===== config.mk =====
export PLATFORM = asap7
export DESIGN_NAME = fp_ci_master_flat
export DESIGN_NICKNAME = d
export VERILOG_FILES = /design/src/rtl/fp_ci_pkg.sv /design/src/rtl/fp_ci_master_if.sv /design/src/rtl/fp_ci_timeout_timer.sv /design/src/rtl/fp_ci_master.sv /design/src/flat_wrapper.sv
export SDC_FILE = /design/constraint.sdc
export NUM_CORES = 1
export LEC_CHECK = 0
export ABC_AREA = 1
export BUFFER_PORTS_ARGS = -buffer_cell BUFx2_ASAP7_75t_R
export CORE_AREA = 1.2 1.2 14.7 14.9
export CORNER = TC
export CTS_CLUSTER_DIAMETER = 50
export DETAILED_ROUTE_END_ITERATION = 7
export DIE_AREA = 0 0 15.9 16.1
export PLACE_DENSITY = 0.83
export SYNTH_ARGS = -nofsm -noshare
export SYNTH_HDL_FRONTEND = slang
export SYNTH_HIERARCHICAL = 1
export SYNTH_MINIMUM_KEEP_SIZE = 0
export SYNTH_SLANG_ARGS = --single-unit

===== constraint.sdc =====
# times in ps, capacitances in fF
create_clock -name clk -period 310 [get_ports clk]
set_input_delay 0 -clock clk [delete_from_list [all_inputs] [get_ports clk]]
set_output_delay 0 -clock clk [all_outputs]
set_load 3 [all_outputs]

===== src/rtl/fp_ci_pkg.sv =====
// fp_ci_pkg: shared definitions for the FP custom-instruction master and the
// FP ALU wrapper (opcodes, FSM state type, special IEEE-754 single words).
package fp_ci_pkg;

  localparam logic [1:0] OP_ADD = 2'd0;
  localparam logic [1:0] OP_SUB = 2'd1;
  localparam logic [1:0] OP_MUL = 2'd2;
  localparam logic [1:0] OP_DIV = 2'd3;

  localparam logic [31:0] FP_NAN     = 32'h7fffffff;
  localparam logic [31:0] FP_POS_INF = 32'h7f800000;
  localparam logic [31:0] FP_NEG_INF = 32'hff800000;

  typedef enum logic [2:0] {
    ST_IDLE,
    ST_ISSUE,
    ST_WAIT,
    ST_FLUSH,
    ST_RESP
  } state_t;

endpackage


===== src/rtl/fp_ci_master_if.sv =====
// fp_ci_master_if: bundles the request port, response port and the
// custom-instruction slave bus of fp_ci_master.
//   master modport : view of fp_ci_master itself
//   slave modport  : view of the surroundings (requester, consumer, FP ALU)
interface fp_ci_master_if;
  // request port
  logic        req_valid;
  logic        req_ready;
  logic [31:0] req_dataa;
  logic [31:0] req_datab;
  logic [1:0]  req_n;
  // response port
  logic        rsp_valid;
  logic        rsp_ready;
  logic [31:0] rsp_result;
  logic        rsp_timeout;
  // custom-instruction slave bus
  logic        ci_clk_en;
  logic        ci_start;
  logic        ci_reset;
  logic [31:0] ci_dataa;
  logic [31:0] ci_datab;
  logic [1:0]  ci_n;
  logic        ci_done;
  logic [31:0] ci_result;

  modport master (
    input  req_valid, req_dataa, req_datab, req_n, rsp_ready, ci_done, ci_result,
    output req_ready, rsp_valid, rsp_result, rsp_timeout,
           ci_clk_en, ci_start, ci_reset, ci_dataa, ci_datab, ci_n
  );

  modport slave (
    output req_valid, req_dataa, req_datab, req_n, rsp_ready, ci_done, ci_result,
    input  req_ready, rsp_valid, rsp_result, rsp_timeout,
           ci_clk_en, ci_start, ci_reset, ci_dataa, ci_datab, ci_n
  );

endinterface


===== src/rtl/fp_ci_timeout_timer.sv =====
// fp_ci_timeout_timer: down-counter measuring cycles spent waiting for the
// slave. clear loads TIMEOUT_CYCLES-1; enable counts down; tc flags the last
// allowed wait cycle (count reached zero).
// Ports: clk, reset (sync, active-high), clear, enable, tc.
module fp_ci_timeout_timer #(
  parameter int unsigned TIMEOUT_CYCLES = 64
) (
  input  logic clk,
  input  logic reset,
  input  logic clear,
  input  logic enable,
  output logic tc
);

  localparam int unsigned W = $clog2(TIMEOUT_CYCLES);
  localparam logic [W-1:0] LOAD = W'(TIMEOUT_CYCLES - 1);

  logic [W-1:0] count;

  always_ff @(posedge clk) begin
    if (reset) begin
      count <= '0;
    end else if (clear) begin
      count <= LOAD;
    end else if (enable && (count != '0)) begin
      count <= count - 1'b1;
    end
  end

  assign tc = (count == '0);

endmodule


===== src/rtl/fp_ci_master.sv =====
// fp_ci_master: issues FP operation requests to a multi-cycle custom-instruction
// FP ALU, waits for done (or times out and flushes the slave) and returns the
// result on a valid/ready response port.
// Ports: clk, reset (sync, active-high), bus (fp_ci_master_if.master),
//        busy (not idle), op_count (completed responses, wrapping),
//        timeout_count (timed-out ops, saturating).
//
// state    | meaning
// ---------+-----------------------------------------------------------
// IDLE     | ready for a request; operands latched on acceptance
// ISSUE    | one-cycle start pulse to slave, timer loaded
// WAIT     | clock enabled, waiting for done or timer terminal count
// FLUSH    | one-cycle slave reset after a timeout
// RESP     | response presented until the consumer accepts it
module fp_ci_master
  import fp_ci_pkg::*;
#(
  parameter int unsigned TIMEOUT_CYCLES = 64,
  parameter logic [31:0] NAN_VALUE      = FP_NAN
) (
  input  logic          clk,
  input  logic          reset,
  fp_ci_master_if.master bus,
  output logic          busy,
  output logic [15:0]   op_count,
  output logic [7:0]    timeout_count
);

  state_t state, state_next;
  logic   load_ops, take_done, take_timeout, rsp_fire;
  logic   timer_clear, timer_en, timer_tc;

  fp_ci_timeout_timer #(.TIMEOUT_CYCLES(TIMEOUT_CYCLES)) u_timer (
    .clk    (clk),
    .reset  (reset),
    .clear  (timer_clear),
    .enable (timer_en),
    .tc     (timer_tc)
  );

  always_ff @(posedge clk) begin
    if (reset) state <= ST_IDLE;
    else       state <= state_next;
  end

  always_comb begin
    state_next   = state;
    load_ops     = 1'b0;
    take_done    = 1'b0;
    take_timeout = 1'b0;
    rsp_fire     = 1'b0;
    timer_clear  = 1'b0;
    timer_en     = 1'b0;
    case (state)
      ST_IDLE: begin
        if (bus.req_valid) begin
          load_ops   = 1'b1;
          state_next = ST_ISSUE;
        end
      end
      ST_ISSUE: begin
        // done seen here belongs to a previous operation and is ignored
        timer_clear = 1'b1;
        state_next  = ST_WAIT;
      end
      ST_WAIT: begin
        // done takes priority over a timeout on the same cycle
        if (bus.ci_done) begin
          take_done  = 1'b1;
          state_next = ST_RESP;
        end else if (timer_tc) begin
          take_timeout = 1'b1;
          state_next   = ST_FLUSH;
        end else begin
          timer_en = 1'b1;
        end
      end
      ST_FLUSH: state_next = ST_RESP;
      ST_RESP: begin
        if (bus.rsp_ready) begin
          rsp_fire   = 1'b1;
          state_next = ST_IDLE;
        end
      end
      default: state_next = ST_IDLE;
    endcase
  end

  // Strobes are registered from the next state so they line up with the state
  // they belong to without any combinational path to the slave.
  always_ff @(posedge clk) begin
    if (reset) begin
      bus.ci_start    <= 1'b0;
      bus.ci_clk_en   <= 1'b0;
      bus.ci_dataa    <= '0;
      bus.ci_datab    <= '0;
      bus.ci_n        <= '0;
      bus.rsp_valid   <= 1'b0;
      bus.rsp_result  <= '0;
      bus.rsp_timeout <= 1'b0;
      op_count        <= '0;
      timeout_count   <= '0;
    end else begin
      bus.ci_start  <= (state_next == ST_ISSUE);
      bus.ci_clk_en <= (state_next == ST_ISSUE) || (state_next == ST_WAIT) ||
                       (state_next == ST_FLUSH);
      bus.rsp_valid <= (state_next == ST_RESP);
      if (load_ops) begin
        bus.ci_dataa <= bus.req_dataa;
        bus.ci_datab <= bus.req_datab;
        bus.ci_n     <= bus.req_n;
      end
      if (take_done) begin
        bus.rsp_result  <= bus.ci_result;
        bus.rsp_timeout <= 1'b0;
      end
      if (take_timeout) begin
        bus.rsp_result  <= NAN_VALUE;
        bus.rsp_timeout <= 1'b1;
        if (timeout_count != 8'hff) timeout_count <= timeout_count + 8'd1;
      end
      if (rsp_fire) op_count <= op_count + 16'd1;
    end
  end

  assign bus.req_ready = (state == ST_IDLE);
  assign bus.ci_reset  = reset || (state == ST_FLUSH);
  assign busy          = (state != ST_IDLE);

endmodule

===== src/flat_wrapper.sv =====
// flat-port wrapper written by rule: the top's interface ports become plain ports
module fp_ci_master_flat import fp_ci_pkg::*;
#(
  parameter int unsigned TIMEOUT_CYCLES = 64,
  parameter logic [31:0] NAN_VALUE      = FP_NAN
)
  (clk, reset, busy, op_count, timeout_count, bus_req_valid, bus_req_dataa, bus_req_datab, bus_req_n, bus_rsp_ready, bus_ci_done, bus_ci_result, bus_req_ready, bus_rsp_valid, bus_rsp_result, bus_rsp_timeout, bus_ci_clk_en, bus_ci_start, bus_ci_reset, bus_ci_dataa, bus_ci_datab, bus_ci_n);
  fp_ci_master_if bus_i ();
  input  logic clk;
  input  logic reset;
  output logic busy;
  output logic [15:0] op_count;
  output logic [7:0] timeout_count;
  input wire logic [$bits(bus_i.req_valid)-1:0] bus_req_valid;
  input wire logic [$bits(bus_i.req_dataa)-1:0] bus_req_dataa;
  input wire logic [$bits(bus_i.req_datab)-1:0] bus_req_datab;
  input wire logic [$bits(bus_i.req_n)-1:0] bus_req_n;
  input wire logic [$bits(bus_i.rsp_ready)-1:0] bus_rsp_ready;
  input wire logic [$bits(bus_i.ci_done)-1:0] bus_ci_done;
  input wire logic [$bits(bus_i.ci_result)-1:0] bus_ci_result;
  output wire logic [$bits(bus_i.req_ready)-1:0] bus_req_ready;
  output wire logic [$bits(bus_i.rsp_valid)-1:0] bus_rsp_valid;
  output wire logic [$bits(bus_i.rsp_result)-1:0] bus_rsp_result;
  output wire logic [$bits(bus_i.rsp_timeout)-1:0] bus_rsp_timeout;
  output wire logic [$bits(bus_i.ci_clk_en)-1:0] bus_ci_clk_en;
  output wire logic [$bits(bus_i.ci_start)-1:0] bus_ci_start;
  output wire logic [$bits(bus_i.ci_reset)-1:0] bus_ci_reset;
  output wire logic [$bits(bus_i.ci_dataa)-1:0] bus_ci_dataa;
  output wire logic [$bits(bus_i.ci_datab)-1:0] bus_ci_datab;
  output wire logic [$bits(bus_i.ci_n)-1:0] bus_ci_n;
  assign bus_i.req_valid = bus_req_valid;
  assign bus_i.req_dataa = bus_req_dataa;
  assign bus_i.req_datab = bus_req_datab;
  assign bus_i.req_n = bus_req_n;
  assign bus_i.rsp_ready = bus_rsp_ready;
  assign bus_i.ci_done = bus_ci_done;
  assign bus_i.ci_result = bus_ci_result;
  assign bus_req_ready = bus_i.req_ready;
  assign bus_rsp_valid = bus_i.rsp_valid;
  assign bus_rsp_result = bus_i.rsp_result;
  assign bus_rsp_timeout = bus_i.rsp_timeout;
  assign bus_ci_clk_en = bus_i.ci_clk_en;
  assign bus_ci_start = bus_i.ci_start;
  assign bus_ci_reset = bus_i.ci_reset;
  assign bus_ci_dataa = bus_i.ci_dataa;
  assign bus_ci_datab = bus_i.ci_datab;
  assign bus_ci_n = bus_i.ci_n;
  fp_ci_master #(.TIMEOUT_CYCLES(TIMEOUT_CYCLES), .NAN_VALUE(NAN_VALUE)) u_core (.clk(clk), .reset(reset), .bus(bus_i), .busy(busy), .op_count(op_count), .timeout_count(timeout_count));
endmodule

After elaboration in Yosys (flattened, before gate mapping)
Index checks and enable logic that the tools add are counted.
{"block": "classes", "eq_ne": 9, "reduce_logical": 12, "n_addsub": 3, "muxes": 24}
{"op": "two-way mux 31 bit", "count": 2}
{"op": "adder 16 x 1 -> 16 bit (second input constant)", "count": 1}
{"op": "two-way mux 1 bit", "count": 15}
{"op": "one-hot mux 3 bit (5 select lines)", "count": 1}
{"op": "== test 3 x 2 -> 1 bit (second input constant)", "count": 4}
{"op": "two-way mux 3 bit", "count": 4}
{"op": "two-way mux 6 bit", "count": 2}
{"op": "adder 8 x 1 -> 8 bit (second input constant)", "count": 1}
{"op": "!= test 8 bit (second input constant)", "count": 1}
{"op": "== test 3 x 1 -> 1 bit (second input constant)", "count": 2}
{"op": "== test 3 bit (second input constant)", "count": 2}
{"op": "zero test 6 bit", "count": 1}
{"op": "nonzero test 6 bit", "count": 1}
{"op": "subtractor 6 x 1 -> 6 bit (second input constant)", "count": 1}
{"op": "nonzero test 2 bit", "count": 2}
{"op": "zero test 3 bit", "count": 1}
{"op": "logical OR 1 bit", "count": 3}
{"op": "nonzero test 3 bit", "count": 1}
{"op": "AND reduction 2 bit", "count": 1}
{"op": "OR reduction 2 bit", "count": 1}
{"op": "logical AND 1 bit", "count": 1}
{"block": "totals", "input_bits": 103, "word_cells": 61, "out_inout_bits": 129, "register_bits": 135}

Longest topological paths before layout
Gate-level depths: netlist of the first run.
{"block": "depth", "word_depth": 7, "depth_mapped": 10, "mapped_depth_nobuf": 8}

Modules after synthesis
Netlist of the first run, hierarchy kept.
{"mod": "fp_ci_master", "area_per_inst_um2": 82.800, "n_inst": 1, "cells_each": 658}
{"mod": "fp_ci_timeout_timer", "area_per_inst_um2": 6.036, "n_inst": 1, "cells_each": 48}

Worst setup path after synthesis of the first run
Ideal clock, no wire load.
{"block": "synth_timing", "kind": "register -> register", "from": "reg u_core.u_timer.count[0]", "to": "reg u_core/bus.rsp_result[20] (netlist name)", "arrival_ps": 269.7, "path_stages_with_launch": 11, "period_less_slack_ps": 290.6, "setup_slack_ps": 19.4, "path_cell_list": "DFFHQNx1 > NAND2x2 > NOR3x1 > INVx1 > OR4x1 > BUFx6f > INVx4 > NAND2x2 > BUFx6f > BUFx12f > OAI21x1"}
{"block": "synth_via", "elab_chain_cells": 5, "word_cells_on_any_way": 6, "classes_between": "mux: 4; reduce/logical: 2"}
{"element": "start: declaration", "line": "fp_ci_timeout_timer.sv:18", "source": "logic [W-1:0] count;"}
{"element": "start signal: assignment", "line": "fp_ci_timeout_timer.sv:26", "source": "count <= count - 1'b1;"}
{"element": "zero test 6 bit *", "line": "fp_ci_timeout_timer.sv:30", "source": "assign tc = (count == '0);"}
{"element": "via u_core.timer_tc", "line": "fp_ci_master.sv:31", "source": "logic timer_clear, timer_en, timer_tc;"}
{"element": "two-way mux 1 bit *", "line": "fp_ci_master.sv:71", "source": "end else if (timer_tc) begin"}
{"element": "two-way mux 1 bit *", "line": "fp_ci_master.sv:68", "source": "if (bus.ci_done) begin"}
{"element": "two-way mux 1 bit *", "line": "fp_ci_master.sv:54", "source": "case (state)"}
{"element": "two-way mux 31 bit / nonzero test 2 bit (equally long branches)"}
The timed path passes the listed nets; every way through them passes the cells marked *.
A chain may end at the register's enable or synchronous reset.

Worst setup path in the final report of the first run
{"block": "layout_timing", "from": "reg u_core.state[2]", "to": "reg u_core/bus.rsp_result[30] (netlist name)"}
{"block": "layout_via", "elab_chain_cells": 3, "word_cells_on_any_way": 5, "classes_between": "eq/ne: 1; mux: 3; reduce/logical: 1"}
{"element": "start: declaration", "line": "fp_ci_master.sv:29", "source": "state_t state, state_next;"}
{"element": "start signal: assignment", "line": "fp_ci_master.sv:43", "source": "else state <= state_next;"}
{"element": "== test 3 x 2 -> 1 bit *", "line": "fp_ci_master.sv:54"}
{"element": "two-way mux 1 bit", "line": "fp_ci_master.sv:54"}
{"element": "two-way mux 31 bit / nonzero test 2 bit (equally long branches)"}
Mark *: on every way between the ends. The rest lies on a longest branch, timed or not.

==> impl_metrics.yaml, run 1 <==
status:
  status: "finished clean"
setup_path:
  r2r_start: "u_core/state[2]"
  path_buf_inv: 3
  rrSetupSlack_ps: 2
  cp_max_fo: 53
  cp-startpoint: "u_core/state[2]"
  cp_top_family: "simple AND/OR/NAND/NOR gates"
  crit_slowest_cell: "DFFHQNx2"
  cp-end-kind: "flop"
  worstSetupPathType: "flop to flop"
  endpoint: "u_core/bus.rsp_result[30]"
  timing.rr.end: "u_core/bus.rsp_result[30]"
  crit_chain: "NAND2x2, NOR2x1, NAND2x1, BUFx12, NOR2x1, BUFx2, OAI21x1, BUFx2"
  cp.required_ps: 380
  crit_arrival_ps: 378
  path_depth: 8
  reg2reg_depth: 8
  cpPeakStageDelay_ps: 74
  worst_setup_path_start_kind: "flop"
global_routing:
  grt_pass1_wl_um: 3660
  track_usage: 0.110
  grt_pass1_vias: 7406
  gr-total-overflow: 0
  grt_max_degree: 56
synthesis:
  yosys_warnings: 34
  syn-num-nets: 809
  synth_top_area_share: 0.440
  syn_inst: 706
  synth_top_area_cell: "DFFHQNx1"
  syn-cell-area_um2: 88.8
  syn_avg_cell_area_um2: 0.126
  async_reset_ff_frac: 0
  synthFlopType: "DFFHQNx1"
  ys_types: 29
  synth-seq-area-share: 0.440
  yosys-top-cells-area: "DFFHQNx1 44%, OA21x2 16%, INVx1 7.1%, NOR2x1 5.5%, OAI21x1 5.4%"
  synth_seq_cells: 134
sta:
  finalSetupViolations: 0
  worstMarginPinSlew_ps: 180
  layout_setup_ws_ps: 1.75
  maxSlewViolCount: 0
  fmax_ghz: 3.24
  final.setup_skew_ps: 4.83
  fin_crit_ps: 308
  hold_slack_ps: 2.86
  hold_violations: 0
  relSlewSlack: 0.437
  period_share: 0.994
route:
  wl_m2_um: 936
  m4WireLength_um: 350
  wl_per_cell_um: 1.99
  via_per_inst: 6.18
  drt-initial-drc-count: 134
  vias: 8551
  m3_length_um: 1380
  drtPass1Iterations: 4
  wl_um: 2760
  drc_errors: 0
  postRouteAntennaNets: 0
final_layout:
  seqCellArea_um2: 39.1
  fillers: 705
  diodes: 0
  drive_gt1_frac: 0.615
  fin_area_um2: 138
  layout.nets: 1375
  syn_to_final_growth_pct: 55.6
  stdcell_count: 1384
  multi_input_area_um2: 39.8
placed_design:
  hpwl_um: 1450
  gp_congestion: 0.551
  dp.cells: 1015
  io_buffers: 231
  placed_cell_area_um2: 107
  pre_cts_ws_ps: 21.7
floorplan:
  dieArea_um2: 256
  pin_count: 232
  die_h_um: 16.1
  placementRows: 50
  die_w_um: 15.9
  start_util: 0.489
  core_um2: 182
clocking:
  numCtsBuffers: 17
  root_buffer: "BUFx4"
  cts.reportedPaths.clkPinSlew_ps: 19
  clockBufferDepth: 2
  cts.sinks: 134
  insertion_delay_ps: 83
  cts_max_level: 4
  cts_tree: "built"
power_and_ir_drop:
  power_density_nw_per_um2: 11400
  leakagePower_nw: 137
  irDropWorstVdd_mv: 4.53
job:
  max_cap_violations: 0
hold_path:
  hold_class: "primary input to flop"
## through the flow
step | TNS [ps] | power, W | utilization
2_1_floorplan | 0 | 0.000803 | -
3_3_place_gp | 0 | 0.000881 | 0.590
3_5_place_dp | 0 | 0.000883 | 0.590
4_1_cts | 0 | 0.00153 | 0.709
5_1_grt | -21.4 | 0.00161 | 0.761
6_report | 0 | 0.00158 | 0.761
## worst reg2reg max path: stages (launching register included)
cell	delay, ps
DFFHQNx2	74
NAND2x2	29
NOR2x1	26
NAND2x1	26
BUFx12	39
NOR2x1	45
BUFx2	25
OAI21x1	13
BUFx2	20
## cells by family (layout without fill, tap and decap cells)
family,after synthesis,in the layout,synth area share
compound gates,253,253,0.297
xor+xnor,8,8,0.0144
buf+inv,186,764,0.112
flops,134,134,0.440
simple gates,125,125,0.137
## worst min path at each step
stage	start	endpoint	slack [ps]	depth (start not counted)
after floorplan	bus_ci_result[20]	u_core/bus.rsp_result[20]	8	2
after global placement	bus_ci_result[13]	u_core/bus.rsp_result[13]	26	3
after detailed placement	bus_ci_result[28]	u_core/bus.rsp_result[28]	26	3
after CTS	bus_req_datab[18]	u_core/bus.ci_datab[18]	-47	3
after global routing	bus_ci_result[13]	u_core/bus.rsp_result[13]	-0.3	7
final	bus_ci_result[6]	u_core/bus.rsp_result[6]	3	7
## registers in the layout (all words and copies together) (netlist names)
| name | cells |
|---|---|
| u_core/bus.ci_n | 2 |
| u_core/bus.ci_datab | 32 |
| u_core/state | 3 |
| u_core/bus.ci_clk_en | 1 |
| u_core/bus.rsp_result | 32 |
| u_core/bus.ci_dataa | 32 |
| u_core/op_count | 16 |
| u_core/bus.rsp_timeout | 1 |
| u_core/bus.ci_start | 1 |
| u_core/u_timer/count | 6 |
| u_core/timeout_count | 8 |
## Yosys cell counts, types with 4 or more instances
master / instances
INVx1: 144
OA21x2: 137
DFFHQNx1: 134
NOR2x1: 56
AO21x1: 41
OAI21x1: 41
AOI21x1: 32
NAND2x1: 31
BUFx2: 26
AND2x2: 11
BUFx3: 10
XOR2x2: 6
NAND2x2: 5
AND3x1: 4
NOR2x2: 4
NOR3x1: 4
OR3x1: 4
## layer usage
| layer | global-route usage | share of wire |
|---|---|---|
| M6 | 0 | 0 |
| M3 | 0.219 | 0.50 |
| M2 | 0.238 | 0.34 |
| M7 | 0 | 0 |
| M4 | 0.0538 | 0.13 |
| M5 | 0.0261 | 0.030 |
## layout make-up
type,count,share of cell area
multi-input cells,386,0.288
clock buffers,25,0.0414
clock inverters,6,0.00369
repair buffers,587,0.316
inverters,146,0.0467
well taps,100,0.0211
flip-flops and latches,134,0.283
## power by group
part / switching [W] / total, W / internal [W]
Combinational: 0.000181 / 0.000367 / 0.000186
Sequential: 0.0000184 / 0.000591 / 0.000573
Clock: 0.000221 / 0.000620 / 0.000398
Total: 0.000421 / 0.00158 / 0.00116
## what timing repair did
item	CTS	global route
hold endpoints to repair	112	52
setup buffers	0	5
gates resized for setup	0	6
setup endpoints to repair	0	26
hold buffers	211	121
## layout by cell type, fill, tap and decap left out, types with 2 or more instances in the layout
cell type / netlist / layout
BUFx24: 0 / 4
AND3x1: 4 / 4
XNOR2x2: 2 / 2
AND2x2: 11 / 11
BUFx3: 10 / 16
NAND2x1: 31 / 31
INVx1: 144 / 143
NOR3x1: 4 / 4
INVx2: 1 / 2
INVx3: 0 / 4
OAI21x1: 41 / 41
OR3x1: 4 / 4
AND4x1: 2 / 2
DFFHQNx1: 134 / 133
AOI21x1: 32 / 32
BUFx4f: 0 / 2
XOR2x2: 6 / 6
NOR2x2: 4 / 4
NAND2x2: 5 / 5
OA21x2: 137 / 137
AO21x1: 41 / 41
NOR2x1: 56 / 56
BUFx10: 0 / 18
BUFx6f: 3 / 6
BUFx2: 26 / 564
Note: power is estimated with default switching activity, not from simulation.
==> run 2, diff against run 1 <==
--- a/config.mk
+++ b/config.mk
@@ -6,7 +6,7 @@
 export NUM_CORES = 1
 export LEC_CHECK = 0
 export ABC_AREA = 1
-export BUFFER_PORTS_ARGS = -buffer_cell BUFx2_ASAP7_75t_R
+export BUFFER_PORTS_ARGS = -buffer_cell BUFx4_ASAP7_75t_R
 export CORE_AREA = 1.2 1.2 14.7 14.9
 export CORNER = TC
 export CTS_CLUSTER_DIAMETER = 50
==> impl_metrics.yaml, run 2 (synthesized netlist as in run 1, its figures left out) <==
status:
  status: "finished clean"
clocking:
  cts.reportedPaths.clkPinSlew_ps: 15
  cts_tree: "built"
  clockBufferDepth: 2
  insertion_delay_ps: 83
  cts_max_level: 4
  numCtsBuffers: 17
  root_buffer: "BUFx4"
  cts.sinks: 134
power_and_ir_drop:
  pwr-share-clk: 0.361
  intPower_w: 0.00115
  p_switching_w: 0.000418
  power_density_nw_per_um2: 10800
  leakagePower_nw: 152
  pwr-share-comb: 0.262
  irDropWorstVdd_mv: 4.58
  pwr-share-seq: 0.377
  switching_share: 0.266
placed_design:
  hpwl_um: 1480
  io_buffers: 231
  gp_congestion: 0.535
setup_path:
  crit_arrival_ps: 373
  worst_setup_path_start_kind: "flop"
  cp.required_ps: 380
  cp_max_fo: 51
  worstSetupPathType: "flop to flop"
  cp-end-kind: "flop"
final_layout:
  final_util: 0.800
  multi_input_area_um2: 39.8
  fillers: 617
  syn_to_final_growth_pct: 63.4
  layout.nets: 1384
  top_regs: "u_core/bus.ci_dataa (32), u_core/bus.ci_datab (32), u_core/bus.rsp_result (32)"
  diodes: 0
  seqCellArea_um2: 39.1
  drive_gt1_frac: 0.618
  mostFrequentLayoutCells: "347 x BUFx2, 232 x BUFx4, 143 x INVx1"
  layout.cells.most_common: "BUFx2"
floorplan:
  start_util: 0.489
  pin_count: 232
  placementRows: 50
  dieArea_um2: 256
  die_h_um: 16.1
  core_um2: 182
  die_w_um: 15.9
hold_path:
  hold_class: "primary input to flop"
sta:
  maxSlewViolCount: 0
  relSlewSlack: 0.571
  finalSetupViolations: 0
  period_share: 0.979
  final.setup_skew_ps: 4.84
  fmax_ghz: 3.30
  hold_violations: 0
  tns_ps: 0
  grt_setup_unrepaired: "false"
  worstMarginPinSlew_ps: 137
  fin_crit_ps: 303
global_routing:
  grt_use_m2: 0.242
  top_usage_layer: "M2"
  grt_pass1_wl_um: 3800
  use_m4: 0.0607
  grt_max_degree: 68
  gr-total-overflow: 0
  use_m3: 0.231
  track_usage: 0.115
  grt_pass1_vias: 7581
route:
  wl_m2_um: 961
  via_per_inst: 6.21
  m3_length_um: 1430
  drtPass1Iterations: 4
  drt-initial-drc-count: 82
  vias: 8657
  postRouteAntennaNets: 0
  wl_per_cell_um: 2.04
  drc_errors: 0
  m4WireLength_um: 358
  wl_um: 2840
job:
  max_cap_violations: 0
## run 2: path summary, 6_finish.rpt
kind                                           from                         to  slack (ps)  depth (start not counted)
worst max-delay path                u_core/state[0]  u_core/bus.rsp_result[28]           7                          8
worst min-delay path                  bus_req_valid        u_core/bus.ci_start           3                          4
worst max register to register      u_core/state[0]  u_core/bus.rsp_result[28]           7                          8
worst min register to register  u_core/op_count[10]        u_core/op_count[10]          57                          1
## run 2: critical path: stages (launching register included)
cell and delay, ps:
DFFHQNx1 70, NAND2x2 28, NOR2x1 25, NAND2x1 27, BUFx10 37, NOR2x1 22, BUFx2 25, OAI21x1 11
BUFx2 19
## run 2: repair_timing
action | CTS | global route
resized for setup | 0 | 4
setup endpoints to repair | 0 | 29
hold buffers | 212 | 133
setup buffers | 0 | 5
endpoints found under the hold margin | 120 | 47
## run 2: layout make-up
type | count | share of cell area
clock inverter | 7 | 0.00422
timing repair buffer | 596 | 0.352
multi-input combinational | 386 | 0.275
sequential | 134 | 0.269
tap | 100 | 0.0201
inverter | 146 | 0.0445
clock buffer | 25 | 0.0353
## run 2: power by group through the flow
stage               sequential [W]  clock (W)  combinational (W)
finish                    0.000592   0.000567           0.000411
global route              0.000592   0.000585           0.000426
CTS                       0.000590   0.000569           0.000362
detailed placement        0.000605          0           0.000313
global placement          0.000605          0           0.000312
floorplan                 0.000603          0           0.000200
## run 2: layer usage
metal | part of all wire | vias up
M7 | 0 | -
M5 | 0.032 | 0
M3 | 0.50 | 678
M2 | 0.34 | 4506
M4 | 0.13 | 105
M6 | 0 | 0
M1 | - | 3368
## run 2: stage by stage
step | hold WS [ps] | worst slack (ps) | instance area, µm² | std cells | total power, W
global placement | 33.2 | 17.5 | 114 | 1012 | 0.000916
global route | 2.74 | 0.138 | 145 | 1394 | 0.00160
detailed placement | 33.7 | 14.9 | 114 | 1012 | 0.000919
finish | 2.69 | 6.66 | 145 | 1394 | 0.00157
CTS | -38.1 | 9.15 | 135 | 1256 | 0.00152
floorplan | 7.81 | 19.4 | 88.8 | 706 | 0.000803
==> run 3, diff against run 2 <==
--- a/config.mk
+++ b/config.mk
@@ -9,7 +9,9 @@
 export BUFFER_PORTS_ARGS = -buffer_cell BUFx4_ASAP7_75t_R
 export CORE_AREA = 1.2 1.2 14.7 14.9
 export CORNER = TC
+export CTS_BUF_LIST = BUFx8_ASAP7_75t_R
 export CTS_CLUSTER_DIAMETER = 50
+export CTS_CLUSTER_SIZE = 24
 export DETAILED_ROUTE_END_ITERATION = 7
 export DIE_AREA = 0 0 15.9 16.1
 export PLACE_DENSITY = 0.83
==> impl_metrics.yaml, run 3 (synthesized netlist as in run 1, its figures left out) <==
final_layout:
  syn_to_final_growth_pct: 48.9
  mostFrequentLayoutCells: "231 x BUFx4, 198 x BUFx2, 145 x INVx1"
  layout.cells.most_common: "BUFx4"
  drive_gt1_frac: 0.565
  fillers: 744
  fin_area_um2: 132
  layout.nets: 1232
  top_regs: "u_core/bus.ci_dataa (32), u_core/bus.ci_datab (32), u_core/bus.rsp_result (32)"
  diodes: 0
sta:
  worstMarginPinSlew_ps: 132
  fin_crit_ps: 301
  hold_violations: 0
  relSlewSlack: 0.588
  maxSlewViolCount: 0
  final.setup_skew_ps: 3.64
  tns_ps: 0
  fmax_ghz: 3.33
  grt_setup_unrepaired: "false"
  finalSetupViolations: 0
  period_share: 0.970
placed_design:
  io_buffers: 231
  hpwl_um: 1480
  placed_cell_area_um2: 114
  gp_congestion: 0.535
route:
  wl_um: 2320
  vias: 7552
  drtPass1Iterations: 4
  drt-initial-drc-count: 122
  wl_per_cell_um: 1.87
  via_per_inst: 6.08
  drc_errors: 0
  postRouteAntennaNets: 0
floorplan:
  die_h_um: 16.1
  core_um2: 182
  dieArea_um2: 256
  start_util: 0.489
  pin_count: 232
  die_w_um: 15.9
  placementRows: 50
global_routing:
  grt_pass1_wl_um: 3530
  grt_max_degree: 68
  gr-total-overflow: 0
  track_usage: 0.106
  grt_pass1_vias: 7315
clocking:
  postCtsHoldBufs: 175
  cts.sinks: 134
  numCtsBuffers: 17
  clockBufferDepth: 2
  cts_max_level: 4
  cts_tree: "built"
  cts.reportedPaths.clkPinSlew_ps: 16
  cts_setup_buffers: 0
  cts_resized: 0
  root_buffer: "BUFx8"
  insertion_delay_ps: 62
setup_path:
  worstSetupPathType: "flop to flop"
  worst_setup_path_start_kind: "flop"
  cp-startpoint: "u_core/u_timer/count[0]"
  crit_arrival_ps: 351
  timing.rr.end: "u_core/bus.rsp_result[5]"
  reg2reg_depth: 9
  r2r_start: "u_core/u_timer/count[0]"
  cp.required_ps: 360
  cp-end-kind: "flop"
  endpoint: "u_core/bus.rsp_result[5]"
  rrSetupSlack_ps: 9
  cp_max_fo: 14
power_and_ir_drop:
  irDropWorstVdd_mv: 4.11
  leakagePower_nw: 135
  power_density_nw_per_um2: 10300
hold_path:
  hold_class: "primary input to flop"
job:
  max_cap_violations: 0
status:
  status: "finished clean"
run 3: worst max-delay path, cell delays in order (launching register included):
cell and delay, ps:
DFFHQNx1 72, NAND2x2 23, NOR3x1 20, INVx1 14, OR4x1 50, INVx4 19
NAND2x2 20, BUFx6f 32, OAI21x1 13, BUFx2 19
run 3: where the power goes:
part           internal (W)  total [W]  switching, W
registers          0.000572   0.000589     0.0000173
logic              0.000193   0.000358      0.000165
clock network      0.000214   0.000417      0.000203
total              0.000979    0.00136      0.000385
run 3: per-stage QoR:
step	cells	hold slack, ps	setup slack, ps	utilization	total power [W]
floorplan	706	7.81	19.4	-	0.000803
global placement	1012	33.2	17.5	0.626	0.000916
detailed placement	1012	33.7	14.9	0.626	0.000919
CTS	1219	0.0590	13.4	0.720	0.00136
global route	1242	0.00368	1.15	0.729	0.00140
finish	1242	1.80	9.42	0.729	0.00136
run 3: routing by layer:
metal	routed length, µm	GRT usage	up-vias
M3	1070	0.202	516
M7	0	0	-
M1	-	-	3064
M5	79	0.0281	0
M2	864	0.232	3879
M6	0	0	0
M4	304	0.0568	93
run 3: area by class of cell:
| class | instances | area (µm²) | share of cell area |
|---|---|---|---|
| tap | 100 | 2.92 | 0.0220 |
| multi-input combinational | 386 | 39.8 | 0.301 |
| clock inverter | 14 | 1.05 | 0.00794 |
| sequential | 134 | 39.1 | 0.295 |
| inverter | 146 | 6.46 | 0.0488 |
| clock buffer | 18 | 3.15 | 0.0238 |
| timing repair buffer | 444 | 39.8 | 0.301 |
run 3: how the worst min path moves through the flow:
stage                 startpoint                   endpoint  slack (ps)  cells after the start
5_1_grt        bus_req_dataa[10]    u_core/bus.ci_dataa[10]       0.004                      4
3_3_place_gp   bus_ci_result[10]  u_core/bus.rsp_result[10]          33                      3
3_5_place_dp   bus_ci_result[22]  u_core/bus.rsp_result[22]          34                      3
6_report       bus_req_dataa[10]    u_core/bus.ci_dataa[10]           2                      4
4_1_cts        bus_req_dataa[28]    u_core/bus.ci_dataa[28]        0.06                      4
2_1_floorplan  bus_ci_result[20]  u_core/bus.rsp_result[20]           8                      2
